[src/rtl/vit_pkg.sv]
// Shared Viterbi types: trellis geometry, metric array, path metric FSM states and the
// minimum-search tree node.
package vit_pkg;

  localparam int unsigned NUM_STATES = 8;
  localparam int unsigned METRIC_W   = 8;
  localparam int unsigned IDX_W      = 3;

  typedef logic [METRIC_W-1:0] metric_t;

  // Packed so that element s sits at bits [8s+7:8s] of the flat 64-bit bus.
  typedef metric_t [NUM_STATES-1:0] metric_arr_t;

  typedef enum logic [1:0] {
    StIdle,
    StRun,
    StDone
  } pmu_state_e;

  typedef struct packed {
    logic             vld;
    metric_t          metric;
    logic [IDX_W-1:0] idx;
  } min_node_t;

  // The left operand always carries the lower state index, so it wins ties and the
  // all-invalid case, which keeps index 0 as the default answer.
  function automatic min_node_t min_merge(input min_node_t l, input min_node_t r);
    logic take_r;
    take_r = r.vld && (!l.vld || (r.metric < l.metric));
    return take_r ? r : l;
  endfunction

  // True when every valid entry has its MSB set; vacuously true with no valid entries.
  function automatic logic all_valid_msb_set(input metric_arr_t cost,
                                             input logic [NUM_STATES-1:0] vld);
    logic res;
    res = 1'b1;
    for (int s = 0; s < NUM_STATES; s++) begin
      if (vld[s] && !cost[s][METRIC_W-1]) begin
        res = 1'b0;
      end
    end
    return res;
  endfunction

endpackage

[src/rtl/min_select.sv]
// Combinational three-level tree returning the lowest index among the minimum valid
// metrics; returns 0 when no metric is valid.
module min_select
  import vit_pkg::*;
(
  input  metric_arr_t           i_metric,
  input  logic [NUM_STATES-1:0] i_valid,
  output logic [IDX_W-1:0]      o_idx
);

  min_node_t w_leaf [NUM_STATES];
  min_node_t w_lvl1 [NUM_STATES/2];
  min_node_t w_lvl2 [NUM_STATES/4];
  min_node_t w_root;

  always_comb begin
    for (int s = 0; s < NUM_STATES; s++) begin
      w_leaf[s].vld    = i_valid[s];
      w_leaf[s].metric = i_metric[s];
      w_leaf[s].idx    = IDX_W'(s);
    end
    for (int n = 0; n < NUM_STATES / 2; n++) begin
      w_lvl1[n] = min_merge(w_leaf[2*n], w_leaf[2*n+1]);
    end
    for (int n = 0; n < NUM_STATES / 4; n++) begin
      w_lvl2[n] = min_merge(w_lvl1[2*n], w_lvl1[2*n+1]);
    end
    w_root = min_merge(w_lvl2[0], w_lvl2[1]);
  end

  assign o_idx = w_root.vld ? w_root.idx : '0;

endmodule

[src/rtl/path_metric_unit.sv]
// Path metric register bank and frame sequencer for an 8-state Viterbi decoder.
// Define PMU_NORM_EN to subtract 128 from all valid metrics when every one has its MSB set.
module path_metric_unit
  import vit_pkg::*;
#(
  parameter int unsigned FRAME_LEN = 16
) (
  input  logic                           clk,
  input  logic                           rst_n,
  input  logic                           start,
  input  logic                           acs_en,
  input  logic [NUM_STATES-1:0]          acs_valid,
  input  logic [NUM_STATES*METRIC_W-1:0] acs_cost,
  input  logic [NUM_STATES-1:0]          acs_sel,
  output logic [NUM_STATES*METRIC_W-1:0] pm,
  output logic [NUM_STATES-1:0]          pm_valid,
  output logic [NUM_STATES-1:0]          sel_o,
  output logic                           sel_valid,
  output logic                           done,
  output logic [IDX_W-1:0]               best_state
);

  localparam int unsigned CNT_W = 8;
  localparam logic [CNT_W-1:0] CntLast = CNT_W'(FRAME_LEN - 1);

  pmu_state_e            r_state, w_state_d;
  metric_arr_t           r_pm, w_pm_d;
  logic [NUM_STATES-1:0] r_pm_valid, w_pm_valid_d;
  logic [NUM_STATES-1:0] r_sel, w_sel_d;
  logic                  r_sel_valid, w_sel_valid_d;
  logic [CNT_W-1:0]      r_cnt, w_cnt_d;

  metric_arr_t           w_cost_raw;
  metric_arr_t           w_cost_in;
  logic [IDX_W-1:0]      w_min_idx;

  assign w_cost_raw = metric_arr_t'(acs_cost);

  always_comb begin
    w_cost_in = '0;
    for (int s = 0; s < NUM_STATES; s++) begin
      if (acs_valid[s]) begin
        w_cost_in[s] = w_cost_raw[s];
      end
    end
`ifdef PMU_NORM_EN
    // Clearing the MSB is the same as subtracting 128 once it is known to be set.
    if (all_valid_msb_set(w_cost_raw, acs_valid)) begin
      for (int s = 0; s < NUM_STATES; s++) begin
        if (acs_valid[s]) begin
          w_cost_in[s][METRIC_W-1] = 1'b0;
        end
      end
    end
`endif
  end

  always_comb begin
    w_state_d     = r_state;
    w_pm_d        = r_pm;
    w_pm_valid_d  = r_pm_valid;
    w_sel_d       = r_sel;
    w_sel_valid_d = 1'b0;
    w_cnt_d       = r_cnt;

    if (start) begin
      w_state_d    = StRun;
      w_pm_d       = '0;
      w_pm_valid_d = NUM_STATES'(1);
      w_cnt_d      = '0;
    end else begin
      case (r_state)
        StIdle: begin
          w_state_d = StIdle;
        end
        StRun: begin
          if (acs_en) begin
            w_pm_d        = w_cost_in;
            w_pm_valid_d  = acs_valid;
            w_sel_d       = acs_sel;
            w_sel_valid_d = 1'b1;
            w_cnt_d       = r_cnt + CNT_W'(1);
            if (r_cnt == CntLast) begin
              w_state_d = StDone;
            end
          end
        end
        StDone: begin
          w_state_d = StIdle;
        end
        default: begin
          w_state_d = StIdle;
        end
      endcase
    end
  end

  always_ff @(posedge clk or negedge rst_n) begin
    if (!rst_n) begin
      r_state     <= StIdle;
      r_pm        <= '0;
      r_pm_valid  <= '0;
      r_sel       <= '0;
      r_sel_valid <= 1'b0;
      r_cnt       <= '0;
    end else begin
      r_state     <= w_state_d;
      r_pm        <= w_pm_d;
      r_pm_valid  <= w_pm_valid_d;
      r_sel       <= w_sel_d;
      r_sel_valid <= w_sel_valid_d;
      r_cnt       <= w_cnt_d;
    end
  end

  min_select u_min_select (
    .i_metric (r_pm),
    .i_valid  (r_pm_valid),
    .o_idx    (w_min_idx)
  );

  assign pm         = r_pm;
  assign pm_valid   = r_pm_valid;
  assign sel_o      = r_sel;
  assign sel_valid  = r_sel_valid;
  assign done       = (r_state == StDone);
  assign best_state = done ? w_min_idx : '0;

endmodule
[config.mk]
export PLATFORM = ihp-sg13g2
export DESIGN_NAME = path_metric_unit
export DESIGN_NICKNAME = d
export VERILOG_FILES = /design/src/rtl/vit_pkg.sv /design/src/rtl/min_select.sv /design/src/rtl/path_metric_unit.sv
export SDC_FILE = /design/constraint.sdc
export NUM_CORES = 1
export LEC_CHECK = 0
export BUFFER_PORTS_ARGS = -buffer_cell sg13g2_buf_2
export CAP_MARGIN = 10
export CORE_MARGIN = 20
export CORE_UTILIZATION = 40
export DETAILED_ROUTE_END_ITERATION = 10
export HOLD_SLACK_MARGIN = 0.12
export SLEW_MARGIN = 20
export SYNTH_ARGS = -nofsm -noshare
export SYNTH_HDL_FRONTEND = slang
export SYNTH_SLANG_ARGS = --single-unit
[constraint.sdc]
create_clock -name clk -period 2.7 [get_ports clk]
set_input_delay 0.135 -clock clk [delete_from_list [all_inputs] [get_ports clk]]
set_output_delay 0.135 -clock clk [all_outputs]
set_load 0.05 [all_outputs]
---- Word level (Yosys, flattened, before mapping) ----
Index checks and enable logic that the tools add are counted.
storage, ports and cells
  register bits after elaboration ......... 91
  input port bits ......................... 84
  output and inout bits ................... 85
  logic and storage cells ................. 86
cells by class
  add/subtract/negate cells ............... 1
  order comparisons ....................... 7
  equal/unequal tests ..................... 5
  mux-type cells .......................... 33
  bitwise logic cells ..................... 1
  reductions and logical operators ........ 26
operators by type and width
  operator                                                                count
  64-bit two-way mux                                                      3
  8-bit two-way mux                                                       14
  12-bit two-way mux                                                      7
  8-bit less-than comparator                                              7
  8-bit by 1-bit adder with 8-bit output (second input constant)          1
  8-bit by 4-bit equality test with 1-bit output (second input constant)  1
  2-bit two-way mux                                                       4
  1-bit logical AND                                                       7
  1-bit logical NOT                                                       7
  1-bit logical OR                                                        7
  3-bit two-way mux                                                       2
  3-bit inequality test (second input constant)                           2
  2-bit AND reduction                                                     2
  2-bit nonzero test                                                      2
  1-bit two-way mux                                                       3
  3-bit AND reduction                                                     1
  2-bit by 1-bit equality test with 1-bit output (second input constant)  1
  2-bit equality test (second input constant)                             1
  1-bit NOT                                                               1

---- Logic depth before layout (Yosys ltp) ----
Gate-level depths: netlist of run 1.
  depth after elaboration ................. 14
  mapped depth ............................ 18
  depth with buffers taken out ............ 15

---- Hierarchy ----
From an unflattened synthesis of run 1, not the netlist that was laid out.
second synthesis, totals
  cells, all modules ...................... 673
  area total of the unflattened synthesis .. 10016.9 um2
modules (own cells, without submodules)
  module            times used  cells an instance  area an instance (um2)  seq. area each (um2)
  path_metric_unit  1           375                6934.6                  4458.0
  min_select        1           298                3082.2                  0.0

---- Least setup slack after synthesis of run 1 ----
OpenSTA, ideal clock, no wires.
  kind .................................... reg-to-output
  start point ............................. register r_pm, in the netlist pm[31]
  end point ............................... output best_state[1]
  arrival time ............................ 2.561 ns
  data required time ...................... 2.565 ns
  setup slack ............................. 0.004 ns
  stages on the path, launching flop included .. 17
  buffers on the path ..................... 2
  cell sequence ........................... dfrbpq_1 inv_1 a22oi_1 o21ai_1 a221oi_1 buf_8 mux2_2 a221oi_1 nand4_1 nand2_2 buf_8 mux2_2 nor2b_1 a221oi_1 inv_2 or4_1 nand2_1
between the ends
  cells in the longest elaborated chain, start to end .. 14
  elaborated cells between the ends (all ways) .. 15
  classes of those cells .................. order compare (3); mux (5); reduce/logical (7)
ends and longest elaborated chain
  what                                                             RTL line                 RTL
  start: declaration                                               path_metric_unit.sv:27   metric_arr_t r_pm, w_pm_d;
  start signal: assignment                                         path_metric_unit.sv:108  r_pm <= w_pm_d;
  8-bit less-than comparator                                       vit_pkg.sv:30            take_r = r.vld && (!l.vld || (r.metric < l.metric));
  1-bit logical OR                                                 vit_pkg.sv:30
  1-bit logical AND                                                vit_pkg.sv:30
  12-bit two-way mux *                                             vit_pkg.sv:31            return take_r ? r : l;
  8-bit less-than comparator                                       vit_pkg.sv:30
  1-bit logical OR                                                 vit_pkg.sv:30
  1-bit logical AND                                                vit_pkg.sv:30
  12-bit two-way mux *                                             vit_pkg.sv:31
  8-bit less-than comparator or 1-bit logical NOT (tied branches)  vit_pkg.sv:30
  1-bit logical OR                                                 vit_pkg.sv:30
  1-bit logical AND                                                vit_pkg.sv:30
  12-bit two-way mux *                                             vit_pkg.sv:31
  3-bit two-way mux *                                              min_select.sv:31         assign o_idx = w_root.vld ? w_root.idx : '0;
  3-bit two-way mux *                                              path_metric_unit.sv:127  assign best_state = done ? w_min_idx : '0;
  end: declaration                                                 path_metric_unit.sv:20   output logic [IDX_W-1:0] best_state
Every way passes the cells marked *; elsewhere a longest branch is shown, timed or not.

---- Worst setup path after layout of run 1 ----
  start point ............................. register r_pm, in the netlist pm[12]
  end point ............................... output best_state[0]
between the ends
  cells in the longest elaborated chain, start to end .. 14
  elaborated cells between the ends (all ways) .. 16
  classes of those cells .................. order compare (3); mux (5); reduce/logical (8)
ends and longest elaborated chain
  what                                                             RTL line
  8-bit less-than comparator                                       vit_pkg.sv:30
  1-bit logical OR                                                 vit_pkg.sv:30
  1-bit logical AND                                                vit_pkg.sv:30
  12-bit two-way mux *                                             vit_pkg.sv:31
  8-bit less-than comparator or 1-bit logical NOT (tied branches)  vit_pkg.sv:30
  1-bit logical OR                                                 vit_pkg.sv:30
  1-bit logical AND                                                vit_pkg.sv:30
  12-bit two-way mux *                                             vit_pkg.sv:31
  8-bit less-than comparator or 1-bit logical NOT (tied branches)  vit_pkg.sv:30
  1-bit logical OR                                                 vit_pkg.sv:30
  1-bit logical AND                                                vit_pkg.sv:30
  12-bit two-way mux *                                             vit_pkg.sv:31
  3-bit two-way mux *                                              min_select.sv:31
  3-bit two-way mux *                                              path_metric_unit.sv:127
Marked as above.

==> results of run 1 <==
==> power groups by stage <==
stage | logic, W | clock network, W | registers (W)
after floorplan | 0.000222 | 0 | 0.00205
after global placement | 0.000467 | 0 | 0.00195
after detailed placement | 0.000474 | 0 | 0.00195
after CTS | 0.000586 | 0.00135 | 0.00194
after global routing | 0.000640 | 0.00140 | 0.00195
final | 0.000598 | 0.00132 | 0.00194
==> cell usage after synthesis, drive strengths merged <==
library cell	count	area share, %
inv	106	6.1
dfrbpq	91	47
a22oi	78	8.9
mux2	57	11
nor2	38	2.9
o21ai	31	3.0
nand2b	28	2.7
buf	26	2.9
nand2	20	1.6
nor2b	18	1.7
a21oi	16	1.7
and2	14	1.3
a21o	11	1.5
a221oi	11	1.7
nand4	9	1.0
xor2	7	1.1
nand3	4	0.38
and4	3	0.50
nand3b	3	0.40
nor3	3	0.29
nor4	3	0.46
or2	3	0.31
xnor2	3	0.46
and3	2	0.27
or4	1	0.15
==> timing repair <==
action	4_1_cts	5_1_grt
endpoints found under the setup margin	3	3
pin swaps	21	13
hold buffers	83	0
endpoints found under the hold margin	82	0
gates resized for setup	44	7
setup buffers	41	10
==> logic make-up after synthesis <==
family,count (synthesis)
AND/OR/NAND/NOR,149
AO/OA/AOI/OAI,147
buffers and inverters,132
flip-flops,91
multiplexers,57
XOR/XNOR,10
==> final timing paths <==
path,from,to,slack (ns),depth (start not counted)
min in group asynchronous,rst_n,sel_o[2]$_DFFE_PN0P_,0.45,2
min,acs_valid[6],pm_valid[6]$_DFFE_PN0P_,0.26,4
max in group asynchronous,rst_n,pm[42]$_DFFE_PN0P_,1.44,5
max,pm[12]$_DFFE_PN0P_,best_state[0],-0.27,22
max reg2reg,r_state[0]$_DFFE_PN0P_,pm[55]$_DFFE_PN0P_,0.84,10
min reg2reg,r_state[1]$_DFFE_PN0P_,r_state[1]$_DFFE_PN0P_,0.28,1
==> registers in the layout, summed over array words and instances, names as in the netlist <==
| signal | flops |
|---|---|
| sel_valid | 1 |
| pm_valid | 8 |
| sel_o | 8 |
| r_state | 2 |
| r_cnt | 8 |
| pm | 64 |
==> final cells by class <==
class / instances / area, um^2 / share of cell area (%)
Sequential cell: 91 / 4502 / 32.55
Multi-Input combinational cell: 363 / 4191 / 30.31
Inverter: 106 / 580.6 / 4.199
Timing Repair Buffer: 361 / 3778 / 27.32
Clock buffer: 17 / 749.3 / 5.419
Clock inverter: 5 / 27.22 / 0.1968
==> routing by layer <==
| layer | GRT usage, % | routed length (um) | vias to the layer above |
|---|---|---|---|
| Metal5 | 0 | 45 | - |
| Metal4 | 0.3948 | 803 | 2 |
| Metal3 | 13.67 | 10750 | 127 |
| Metal2 | 22.40 | 13420 | 2495 |
| Metal1 | - | - | 2787 |
==> critical path: stages (launching register included) <==
cell and delay, ns:
dfrbpq_2 0.19, nor2b_2 0.11, a221oi_1 0.05, nor2b_1 0.10
a221oi_1 0.20, buf_2 0.17, mux2_2 0.21, a221oi_1 0.16
nand4_1 0.21, buf_1 0.12, buf_1 0.07, buf_1 0.06
buf_1 0.06, buf_1 0.06, buf_1 0.07, buf_1 0.06
buf_1 0.07, buf_1 0.08, buf_1 0.07, a22oi_1 0.08
nand3_1 0.11, and3_1 0.12, buf_8 0.09
==> through the flow <==
stage / total power, W / area [um^2] / std cells / TNS [ns] / worst slack, ns
finish: 0.003858 / 13830 / 943 / -0.6921 / -0.2657
global route: 0.003987 / 13830 / 943 / -1.292 / -0.4550
CTS: 0.003876 / 13740 / 933 / -0.4244 / -0.1477
detailed placement: 0.002427 / 11140 / 787 / -0.1449 / -0.07270
global placement: 0.002417 / 11140 / 787 / 0 / 0.03592
floorplan: 0.002267 / 9458 / 586 / 0 / 0.004010
==> results by group, run 1 <==
Status
  – Status: finished, violations left
  – Failing checks: max-fanout violations, negative setup slack

Timing
  – Final Worst Setup Slack: -0.2657 ns
  – Final Hold Fails: 0
  – # setup viols final: 3
  – Post-layout minimum cycle time: 2.966 ns
  – Clock Skew: 0.01735 ns
  – Pins over their fanout limit: 1
  – RSZ-0062 raised after global routing: true
  – Final max-slew violation count: 0
  – Min Hold Slack: 0.2575 ns
  – Worst-Margin Slew: between 0.2 and 0.3 ns
  – Tcrit/Tclk final: 109.8%
  – Maximum clock frequency: roughly 340 MHz
  – Rel. slew slack: 89.77%

Layout
  – Fill cells: 1157
  – Syn-to-layout area delta: 46.19%
  – Ant diodes: 0
  – Most frequent cells in the layout: buf_2, inv_1, buf_1
  – Share of post-route cells with drive strength above 1: 28.42%
  – NumNets Final: 1024
  – Leading cell type in the layout, fill and taps excluded: buf_2
  – Final Util: 61.07%

Yosys
  – Xor and xnor area share after synthesis: about 1.5%
  – Largest family of logic cells by synthesized area: compound AO/OA/AOI/OAI gates
  – Syn Nets: 670
  – Syn Inst Count: slightly below 600
  – Synth cell types: 34
  – Synth Register Bits: 91
  – Synth warnings: 1
  – Sequential area share after synthesis: 47.15%
  – Post-synthesis compound-gate area fraction: about 17%
  – Avg Cell Area, Syn: 16.14 um^2
  – Mux cell area share after synthesis: 11.46%
  – Area share of and/or/nand/nor cells after synthesis: 14.08%
  – Post-Syn Area: around 9500 um^2

Power
  – Pwr/cell area: 279.0 nW/um^2
  – Static Leakage: 665.7 nW
  – Sw Ratio: 20.05%
  – Gate power share: 15.5%
  – Net switching power figure: slightly below 0.0008 W
  – Pint: 0.003083 W
  – Maximum VDD drop: 10010 uV
  – Sequential power share: 50.3%
  – Clock share of power: approximately 34%

Critical path
  – Crit path kind: reg -> out
  – Worst setup SP type: flip-flop
  – Crit path max fanout: 6
  – Worst Path Required: 2.57 ns
  – WP data arrival: 2.83 ns
  – Endpoint class of the critical path: output port

Floorplan
  – Die span in y: ~190 um
  – Die span in x: around 190 um
  – Well Taps: 0
  – Initial Util: 41.77%
  – Die footprint: approximately 38000 um^2
  – Rows: 39
  – Io pins: about 170
  – CORE AREA: 22640 um^2

Clock tree
  – CTS Buf Count: 17
  – CTS max path bufs: 2
  – H-tree depth: 4
  – Clk sinks: 91
  – Clk slew on worst S/H paths: 0.03 ns
  – CTS tree: built
  – Root Driver: buf_8
  – Clock latency on the worst-skew pair: 0.31 ns

GRT
  – Remaining Overflow, GRT: 0
  – Largest net degree at the start of global routing: 17
  – Number of global-route vias before repair: 5533
  – Initial antenna violation count: 0
  – Global-route wire length before repair: 37710 um
  – GRT Util Overall: 8.865%

Route
  – First-pass detailed-route iteration total: 4
  – Total Wirelength: about 25000 um
  – Initial drt markers: 257
  – Avg WL per Cell: between 20 and 30 um
  – Via count: approximately 5400
  – Post-DRT Antenna Nets: 0
  – Residual DRC: 0
  – Vias/cell: 5.738

Place
  – IO buf count: 168
  – DP HPWL: ~19000 um
  – Routability Congestion: 0.5795

Min path
  – Hold Crit Class: in -> reg

Flow run
  – Max_cap viols: 0
No activity file was read; power rests on OpenSTA's default activity.
==> inputs of run 2 (changes only) <==
==> constraint.sdc (replaced) <==
create_clock -name clk -period 3.75 [get_ports clk]
set_input_delay 0.1875 -clock clk [delete_from_list [all_inputs] [get_ports clk]]
set_output_delay 0.1875 -clock clk [all_outputs]
set_load 0.05 [all_outputs]
==> results by group, run 2 (synthesis gave the netlist of run 1 again) <==
Timing
  – Clock Skew: 0.01255 ns (was 0.01735 ns)
  – Post-layout minimum cycle time: between 3 and 4 ns
  – Final Worst Setup Slack: 0.3491 ns (was -0.2657 ns)
  – # setup viols final: 0 (was 3)
  – Final setup TNS: 0 ns (was -0.6921 ns)
  – Min Hold Slack: 0.1455 ns (was 0.2575 ns)
  – RSZ-0062 raised after global routing: false (was true)
  – Final Hold Fails: 0 (unchanged)
  – Rel. slew slack: 80.59% (was 89.77%)
  – Maximum clock frequency: 294.0 MHz
  – Tcrit/Tclk final: between 90% and 100%
  – Final max-slew violation count: 0 (unchanged)
  – Pins over their fanout limit: 1 (unchanged)
  – Worst-Margin Slew: 0.4867 ns (was 0.2564 ns)

Floorplan
  – Die footprint: 37550 um^2 (unchanged)
  – Initial Util: 41.77% (unchanged)
  – CORE AREA: 22640 um^2 (unchanged)
  – Die span in x: 193.8 um (unchanged)
  – Rows: 39 (unchanged)
  – Die span in y: 193.8 um (unchanged)
  – Well Taps: 0 (unchanged)
  – Io pins: 169 (unchanged)

Route
  – Residual DRC: 0 (unchanged)
  – Avg WL per Cell: 27.87 um (was 26.54 um)
  – First-pass detailed-route iteration total: 4 (unchanged)
  – Post-DRT Antenna Nets: 0 (unchanged)
  – Vias/cell: 5.794 (was 5.738)
  – Total Wirelength: 24220 um (was 25030 um)
  – Initial drt markers: 264 (was 257)
  – Via count: 5035 (was 5411)

Place
  – DP HPWL: 18710 um (was 18820 um)
  – Routability Congestion: 0.5769 (was 0.5795)
  – IO buf count: 168 (unchanged)
  – Placed Cells: 768 (was 787)
  – Setup WS pre-CTS: 0.4747 ns (was -0.07270 ns)

Clock tree
  – CTS tree: built (unchanged)
  – Clk slew on worst S/H paths: 0.03 ns (about the same)
  – H-tree depth: 4 (unchanged)
  – PostCTS Resize Cnt: 0 (was 44)
  – CTS max path bufs: 2 (unchanged)
  – Root Driver: buf_8 (unchanged)
  – Clock latency on the worst-skew pair: 0.31 ns (about the same)
  – Clk sinks: 91 (unchanged)
  – CTS Buf Count: 17 (unchanged)

GRT
  – GRT Util Overall: 8.752% (was 8.865%)
  – Remaining Overflow, GRT: 0 (unchanged)
  – Number of global-route vias before repair: 5317 (was 5533)
  – Global-route wire length before repair: 37120 um (was 37710 um)
  – Initial antenna violation count: 0 (unchanged)
  – Largest net degree at the start of global routing: 17 (unchanged)

Critical path
  – Slowest cell on the critical path: a221oi_1 (was mux2_2)
  – Endpoint class of the critical path: output port (unchanged)
  – Crit path max fanout: 8 (was 6)
  – WP data arrival: 3.21 ns (was 2.83 ns)
  – Critical path's largest stage delay: 0.41 ns (was 0.21 ns)
  – CP cell instances: inv_1 -> a221oi_1 -> o21ai_1 -> a221oi_1 -> buf_2 -> mux2_1 -> a22oi_1 -> o21ai_1 -> a21o_1 -> a21oi_2 -> mux2_1 -> a22oi_1 -> nand4_1 -> and4_2 -> or4_1 -> nand2_1 -> buf_2 (was nor2b_2 -> a221oi_1 -> nor2b_1 -> a221oi_1 -> buf_2 -> mux2_2 -> a221oi_1 -> nand4_1 -> buf_1 -> buf_1 -> buf_1 -> buf_1 -> buf_1 -> buf_1 -> buf_1 -> buf_1 -> buf_1 -> buf_1 -> a22oi_1 -> nand3_1 -> and3_1 -> buf_8)
  – Worst Path Required: 3.56 ns (was 2.57 ns)
  – Worst setup SP type: flip-flop (unchanged)
  – Crit path kind: reg -> out (unchanged)

Power
  – Clock share of power: 34.7% (was 34.2%)
  – Power Total: 0.002731 W (was 0.003858 W)
  – Sw Ratio: 19.84% (was 20.05%)
  – Pwr/cell area: 209.6 nW/um^2 (was 279.0 nW/um^2)
  – Sequential power share: 51.2% (was 50.3%)
  – Static Leakage: 702.9 nW (was 665.7 nW)
  – Pint: 0.002188 W (was 0.003083 W)
  – Net switching power figure: 0.0005418 W (was 0.0007736 W)
  – Maximum VDD drop: 6926 uV (was 10010 uV)
  – Gate power share: 14.1% (was 15.5%)

Layout
  – Ant diodes: 0 (unchanged)
  – NumNets Final: 950 (was 1024)
  – Finished Layout Cells: 869 (was 943)
  – Share of post-route cells with drive strength above 1: 25.55% (was 28.42%)
  – Most frequent cells in the layout: buf_2, inv_1, dfrbpq_1 (was buf_2, inv_1, buf_1)
  – Area of the multi-input gates: 4146 um^2 (was 4191 um^2)
  – Register Area: 4458 um^2 (was 4502 um^2)
  – Syn-to-layout area delta: 37.75% (was 46.19%)
  – Fill cells: 1207 (was 1157)
  – Leading cell type in the layout, fill and taps excluded: buf_2 (unchanged)
  – Largest register FFs: 64 (unchanged)

Flow run
  – Max_cap viols: 0 (unchanged)

Min path
  – Hold Crit Class: in -> async (was in -> reg)

Status
  – Status: finished, violations left (unchanged)
  – Failing checks: max-fanout violations (was max-fanout violations, negative setup slack)
-- run 2: layout make-up --
class	count	share of cell area [%]
clock buffers	17	5.751
multi-input cells	363	31.82
repair buffers	287	23.56
flip-flops and latches	91	34.22
clock inverters	5	0.2089
inverters	106	4.442
-- run 2: stage by stage --
stage	util, %	instance area [um^2]
finish	57.54	13030
global route	57.54	13030
CTS	57.27	12970
detailed placement	48.57	11000
global placement	48.57	11000
floorplan	-	9458
-- run 2: critical path: cells and delay by family, from the launching register on --
kind | cells | cell delay [ns]
AND/OR/NAND/NOR | 4 | 0.53
AO/OA/AOI/OAI | 8 | 1.25
multiplexers | 2 | 0.45
buffers and inverters | 3 | 0.48
flip-flops | 1 | 0.23
-- run 2: timing repair --
action,4_1_cts,5_1_grt
hold buffers,73,2
endpoints found under the hold margin,75,2
endpoints found under the setup margin,0,2
setup buffers,0,4
-- run 2: worst paths after layout --
path                            cells past startpoint                    from                     end  slack [ns]
worst max-delay path                               17      pm[35]$_DFFE_PN0P_           best_state[1]        0.35
worst min-delay path                                1                   rst_n      pm[12]$_DFFE_PN0P_        0.15
worst max register to register                     10  r_state[0]$_DFFE_PN0P_      pm[47]$_DFFE_PN0P_        2.08
worst min register to register                      1  r_state[1]$_DFFE_PN0P_  r_state[1]$_DFFE_PN0P_        0.28
max in group asynchronous                           5                   rst_n    r_cnt[1]$_DFFE_PN0P_        2.62
min in group clk                                    4            acs_valid[1]      pm[15]$_DFFE_PN0P_        0.15
-- run 2: layer usage --
metal   wire, um  GRT usage (%)  vias to the layer above  share of wire, %
Metal5         5              0                        -             0.021
Metal4       426        0.07178                        2               1.8
Metal3     10790          14.02                       77                45
Metal2     13000          21.75                     2311                54
Metal1         -              -                     2645                 -
-- run 2: power groups by stage --
stage               registers (W)  clock network, W  logic [W]
finish                    0.00140          0.000947   0.000386
global route              0.00140           0.00101   0.000415
CTS                       0.00140          0.000967   0.000383
detailed placement        0.00141                 0   0.000336
global placement          0.00141                 0   0.000331
floorplan                 0.00147                 0   0.000160
==> inputs of run 3 (changes only) <==
--- a/config.mk
+++ b/config.mk
@@ -8,9 +8,10 @@
 export BUFFER_PORTS_ARGS = -buffer_cell sg13g2_buf_2
 export CAP_MARGIN = 10
 export CORE_MARGIN = 20
-export CORE_UTILIZATION = 40
+export CORE_UTILIZATION = 58
 export DETAILED_ROUTE_END_ITERATION = 10
 export HOLD_SLACK_MARGIN = 0.12
+export PLACE_DENSITY = 0.89
 export SLEW_MARGIN = 20
 export SYNTH_ARGS = -nofsm -noshare
 export SYNTH_HDL_FRONTEND = slang
==> results by group, run 3 (synthesis gave the netlist of run 1 again) <==
Status
  – Status: finished, violations left (unchanged)
  – Failing checks: max-fanout violations (unchanged)

Layout
  – Most frequent cells in the layout: buf_2, inv_1, dfrbpq_1 (unchanged)
  – Largest register FFs: 64 (unchanged)
  – Syn-to-layout area delta: 35.37% (was 37.75%)
  – Leading cell type in the layout, fill and taps excluded: buf_2 (unchanged)
  – Finished Layout Cells: 877 (was 869)
  – Ant diodes: 0 (unchanged)
  – Share of post-route cells with drive strength above 1: 25.43% (was 25.55%)
  – NumNets Final: 958 (was 950)
  – Final Util: 80.70% (was 57.54%)
  – Fill cells: 550 (was 1207)

Min path
  – WHS Path Cells: 4
  – Hold Crit Class: in -> reg (was in -> async)
  – Hold worst-path end: pm_valid[7]$_DFFE_PN0P_
  – Hold_sp: acs_valid[7]

Power
  – Sequential power share: 58.7% (was 51.2%)
  – Net switching power figure: 0.0005082 W (was 0.0005418 W)
  – Power Total: 0.002381 W (was 0.002731 W)
  – Maximum VDD drop: 2490 uV (was 6926 uV)
  – Pwr/cell area: 185.9 nW/um^2 (was 209.6 nW/um^2)
  – Gate power share: 16.7% (was 14.1%)
  – Pint: 0.001872 W (was 0.002188 W)
  – Sw Ratio: 21.35% (was 19.84%)
  – Static Leakage: 312.9 nW (was 702.9 nW)
  – Clock share of power: 24.7% (was 34.7%)

Route
  – WL Metal4: 1513 um (was 426 um)
  – Metal3 WL: 10660 um (was 10790 um)
  – First-pass detailed-route iteration total: 5 (was 4)
  – Post-DRT Antenna Nets: 0 (unchanged)
  – Residual DRC: 0 (unchanged)
  – Metal2 WL: 13530 um (was 13000 um)
  – Via count: 5562 (was 5035)
  – Vias/cell: 6.342 (was 5.794)
  – Initial drt markers: 414 (was 264)
  – Total Wirelength: 25710 um (was 24220 um)
  – Avg WL per Cell: 29.31 um (was 27.87 um)

Critical path
  – Crit path kind: reg -> out (unchanged)
  – WP data arrival: 3.23 ns (was 3.21 ns)
  – Buffers and inverters on the worst path: 3 (unchanged)
  – Kind of cell adding the most delay to the critical path: compound AO/OA/AOI/OAI gates (unchanged)
  – Critical path's largest stage delay: 0.27 ns (was 0.41 ns)
  – Worst setup SP type: flip-flop (unchanged)
  – Worst Path Required: 3.56 ns (about the same)
  – CP cell instances: inv_1 -> a221oi_1 -> a221oi_1 -> o21ai_1 -> buf_1 -> mux2_1 -> a22oi_1 -> o21ai_1 -> a21o_1 -> a21oi_2 -> mux2_1 -> a22oi_1 -> nand4_1 -> and4_2 -> or4_1 -> nand2_1 -> buf_2 (was inv_1 -> a221oi_1 -> o21ai_1 -> a221oi_1 -> buf_2 -> mux2_1 -> a22oi_1 -> o21ai_1 -> a21o_1 -> a21oi_2 -> mux2_1 -> a22oi_1 -> nand4_1 -> and4_2 -> or4_1 -> nand2_1 -> buf_2)
  – Endpoint class of the critical path: output port (unchanged)
  – Worst r2r src: r_state[0]$_DFFE_PN0P_ (unchanged)
  – Reg2reg path depth: 11 (was 10)
  – Crit path max fanout: 8 (unchanged)
  – RR Endpoint: pm[31]$_DFFE_PN0P_ (was pm[47]$_DFFE_PN0P_)
  – Reg2reg setup slack: 1.45 ns (was 2.08 ns)
  – Slowest cell on the critical path: o21ai_1 (was a221oi_1)

Clock tree
  – CTS max path bufs: 2 (unchanged)
  – H-tree depth: 4 (unchanged)
  – PostCTS Resize Cnt: 0 (unchanged)
  – Root Driver: buf_4 (was buf_8)
  – CTS Buf Count: 17 (unchanged)
  – Clk sinks: 91 (unchanged)
  – CTS tree: built (unchanged)
  – Clk slew on worst S/H paths: 0.04 ns (was 0.03 ns)
  – Clock latency on the worst-skew pair: 0.34 ns (was 0.31 ns)

Floorplan
  – Well Taps: 0 (unchanged)
  – Die footprint: 28120 um^2 (was 37550 um^2)
  – Die span in x: 167.7 um (was 193.8 um)
  – Io pins: 169 (unchanged)
  – Die span in y: 167.7 um (was 193.8 um)
  – CORE AREA: 15870 um^2 (was 22640 um^2)
  – Rows: 33 (was 39)
  – Initial Util: 59.61% (was 41.77%)

Timing
  – Post-layout minimum cycle time: 3.421 ns (was 3.401 ns)
  – RSZ-0062 raised after global routing: false (unchanged)
  – Final Hold Fails: 0 (unchanged)
  – Worst-Margin Slew: 0.3843 ns (was 0.4867 ns)
  – Maximum clock frequency: 292.3 MHz (was 294.0 MHz)
  – # setup viols final: 0 (unchanged)
  – Final setup TNS: 0 ns (unchanged)
  – Final Worst Setup Slack: 0.3289 ns (was 0.3491 ns)
  – Final max-slew violation count: 0 (unchanged)
  – Pins over their fanout limit: 1 (unchanged)
  – Clock Skew: 0.01286 ns (was 0.01255 ns)
  – Rel. slew slack: 84.67% (was 80.59%)
  – Tcrit/Tclk final: 91.23% (was 90.69%)

Place
  – Setup WS pre-CTS: 0.5484 ns (was 0.4747 ns)
  – IO buf count: 168 (unchanged)
  – Routability Congestion: 0.5812 (was 0.5769)
  – DP HPWL: 18080 um (was 18710 um)
  – Placed Cells: 768 (unchanged)

GRT
  – Initial antenna violation count: 0 (unchanged)
  – Number of global-route vias before repair: 5309 (was 5317)
  – Largest net degree at the start of global routing: 17 (unchanged)
  – GRT Util Overall: 12.14% (was 8.752%)
  – Remaining Overflow, GRT: 0 (unchanged)
  – Global-route wire length before repair: 38970 um (was 37120 um)

Flow run
  – Max_cap viols: 0 (unchanged)
==> run 3: cell count changes in the layout (fill, tap and decap cells not counted) <==
cell           change
buf_1              -1
buf_16            -16
buf_2              +1
buf_4              +1
buf_8             +15
dlygate4sd3_1      +8
==> run 3: timing repair <==
item	4_1_cts	5_1_grt
hold endpoints to repair	82	0
setup buffers	0	4
hold buffers	83	0
setup endpoints to repair	0	2
==> run 3: how the worst max path moves through the flow <==
stage                                  start             to  slack [ns]  depth (start not counted)
after global placement    pm[17]$_DFFE_PN0P_  best_state[1]        0.71                         18
after global routing      pm[57]$_DFFE_PN0P_  best_state[1]        0.06                         17
final                     pm[57]$_DFFE_PN0P_  best_state[1]        0.33                         17
after detailed placement  pm[12]$_DFFE_PN0P_  best_state[1]        0.55                         18
after CTS                  pm[9]$_DFFE_PN0P_  best_state[1]        0.18                         18
after floorplan           pm[31]$_DFFE_PN0P_  best_state[1]        1.00                         16
==> run 3: per-stage QoR <==
step                hold WS, ns  cell area [um^2]
floorplan                0.2481              9458
global placement         0.2650             11000
detailed placement       0.2687             11000
CTS                      0.2496             12780
global route             0.2412             12800
finish                   0.2765             12800
==> run 3: layout make-up <==
type / count / area, um^2 / area share, %
Sequential cell: 91 / 4458 / 34.82
Multi-Input combinational cell: 363 / 4146 / 32.38
Timing Repair Buffer: 295 / 3202 / 25.01
Inverter: 106 / 578.8 / 4.520
Clock buffer: 17 / 391.9 / 3.061
Clock inverter: 5 / 27.22 / 0.2126
==> run 3: power by group through the flow <==
stage               Clock (W)  Combinational (W)  Sequential, W
floorplan                   0           0.000160        0.00147
detailed placement          0           0.000334        0.00141
global placement            0           0.000325        0.00141
global route         0.000630           0.000421        0.00140
CTS                  0.000591           0.000388        0.00139
finish               0.000587           0.000397        0.00140
==> run 3: worst register-to-register path, stage by stage (launching register included) <==
cell           delay (ns)
dfrbpq_1             0.17
inv_1                0.05
nor2_1               0.06
and2_1               0.15
nor2_1               0.33
buf_1                0.27
buf_1                0.22
buf_1                0.18
buf_1                0.20
a22oi_1              0.12
dlygate4sd3_1        0.41
inv_1                0.03
==> run 3: layer usage <==
metal   GRT usage [%]  share of wire [%]  vias to the layer above
Metal1              -                  -                     2664
Metal2          32.91                 53                     2623
Metal3          17.08                 41                      275
Metal4         0.5820                5.9                        0
Metal5              0                  0                        -
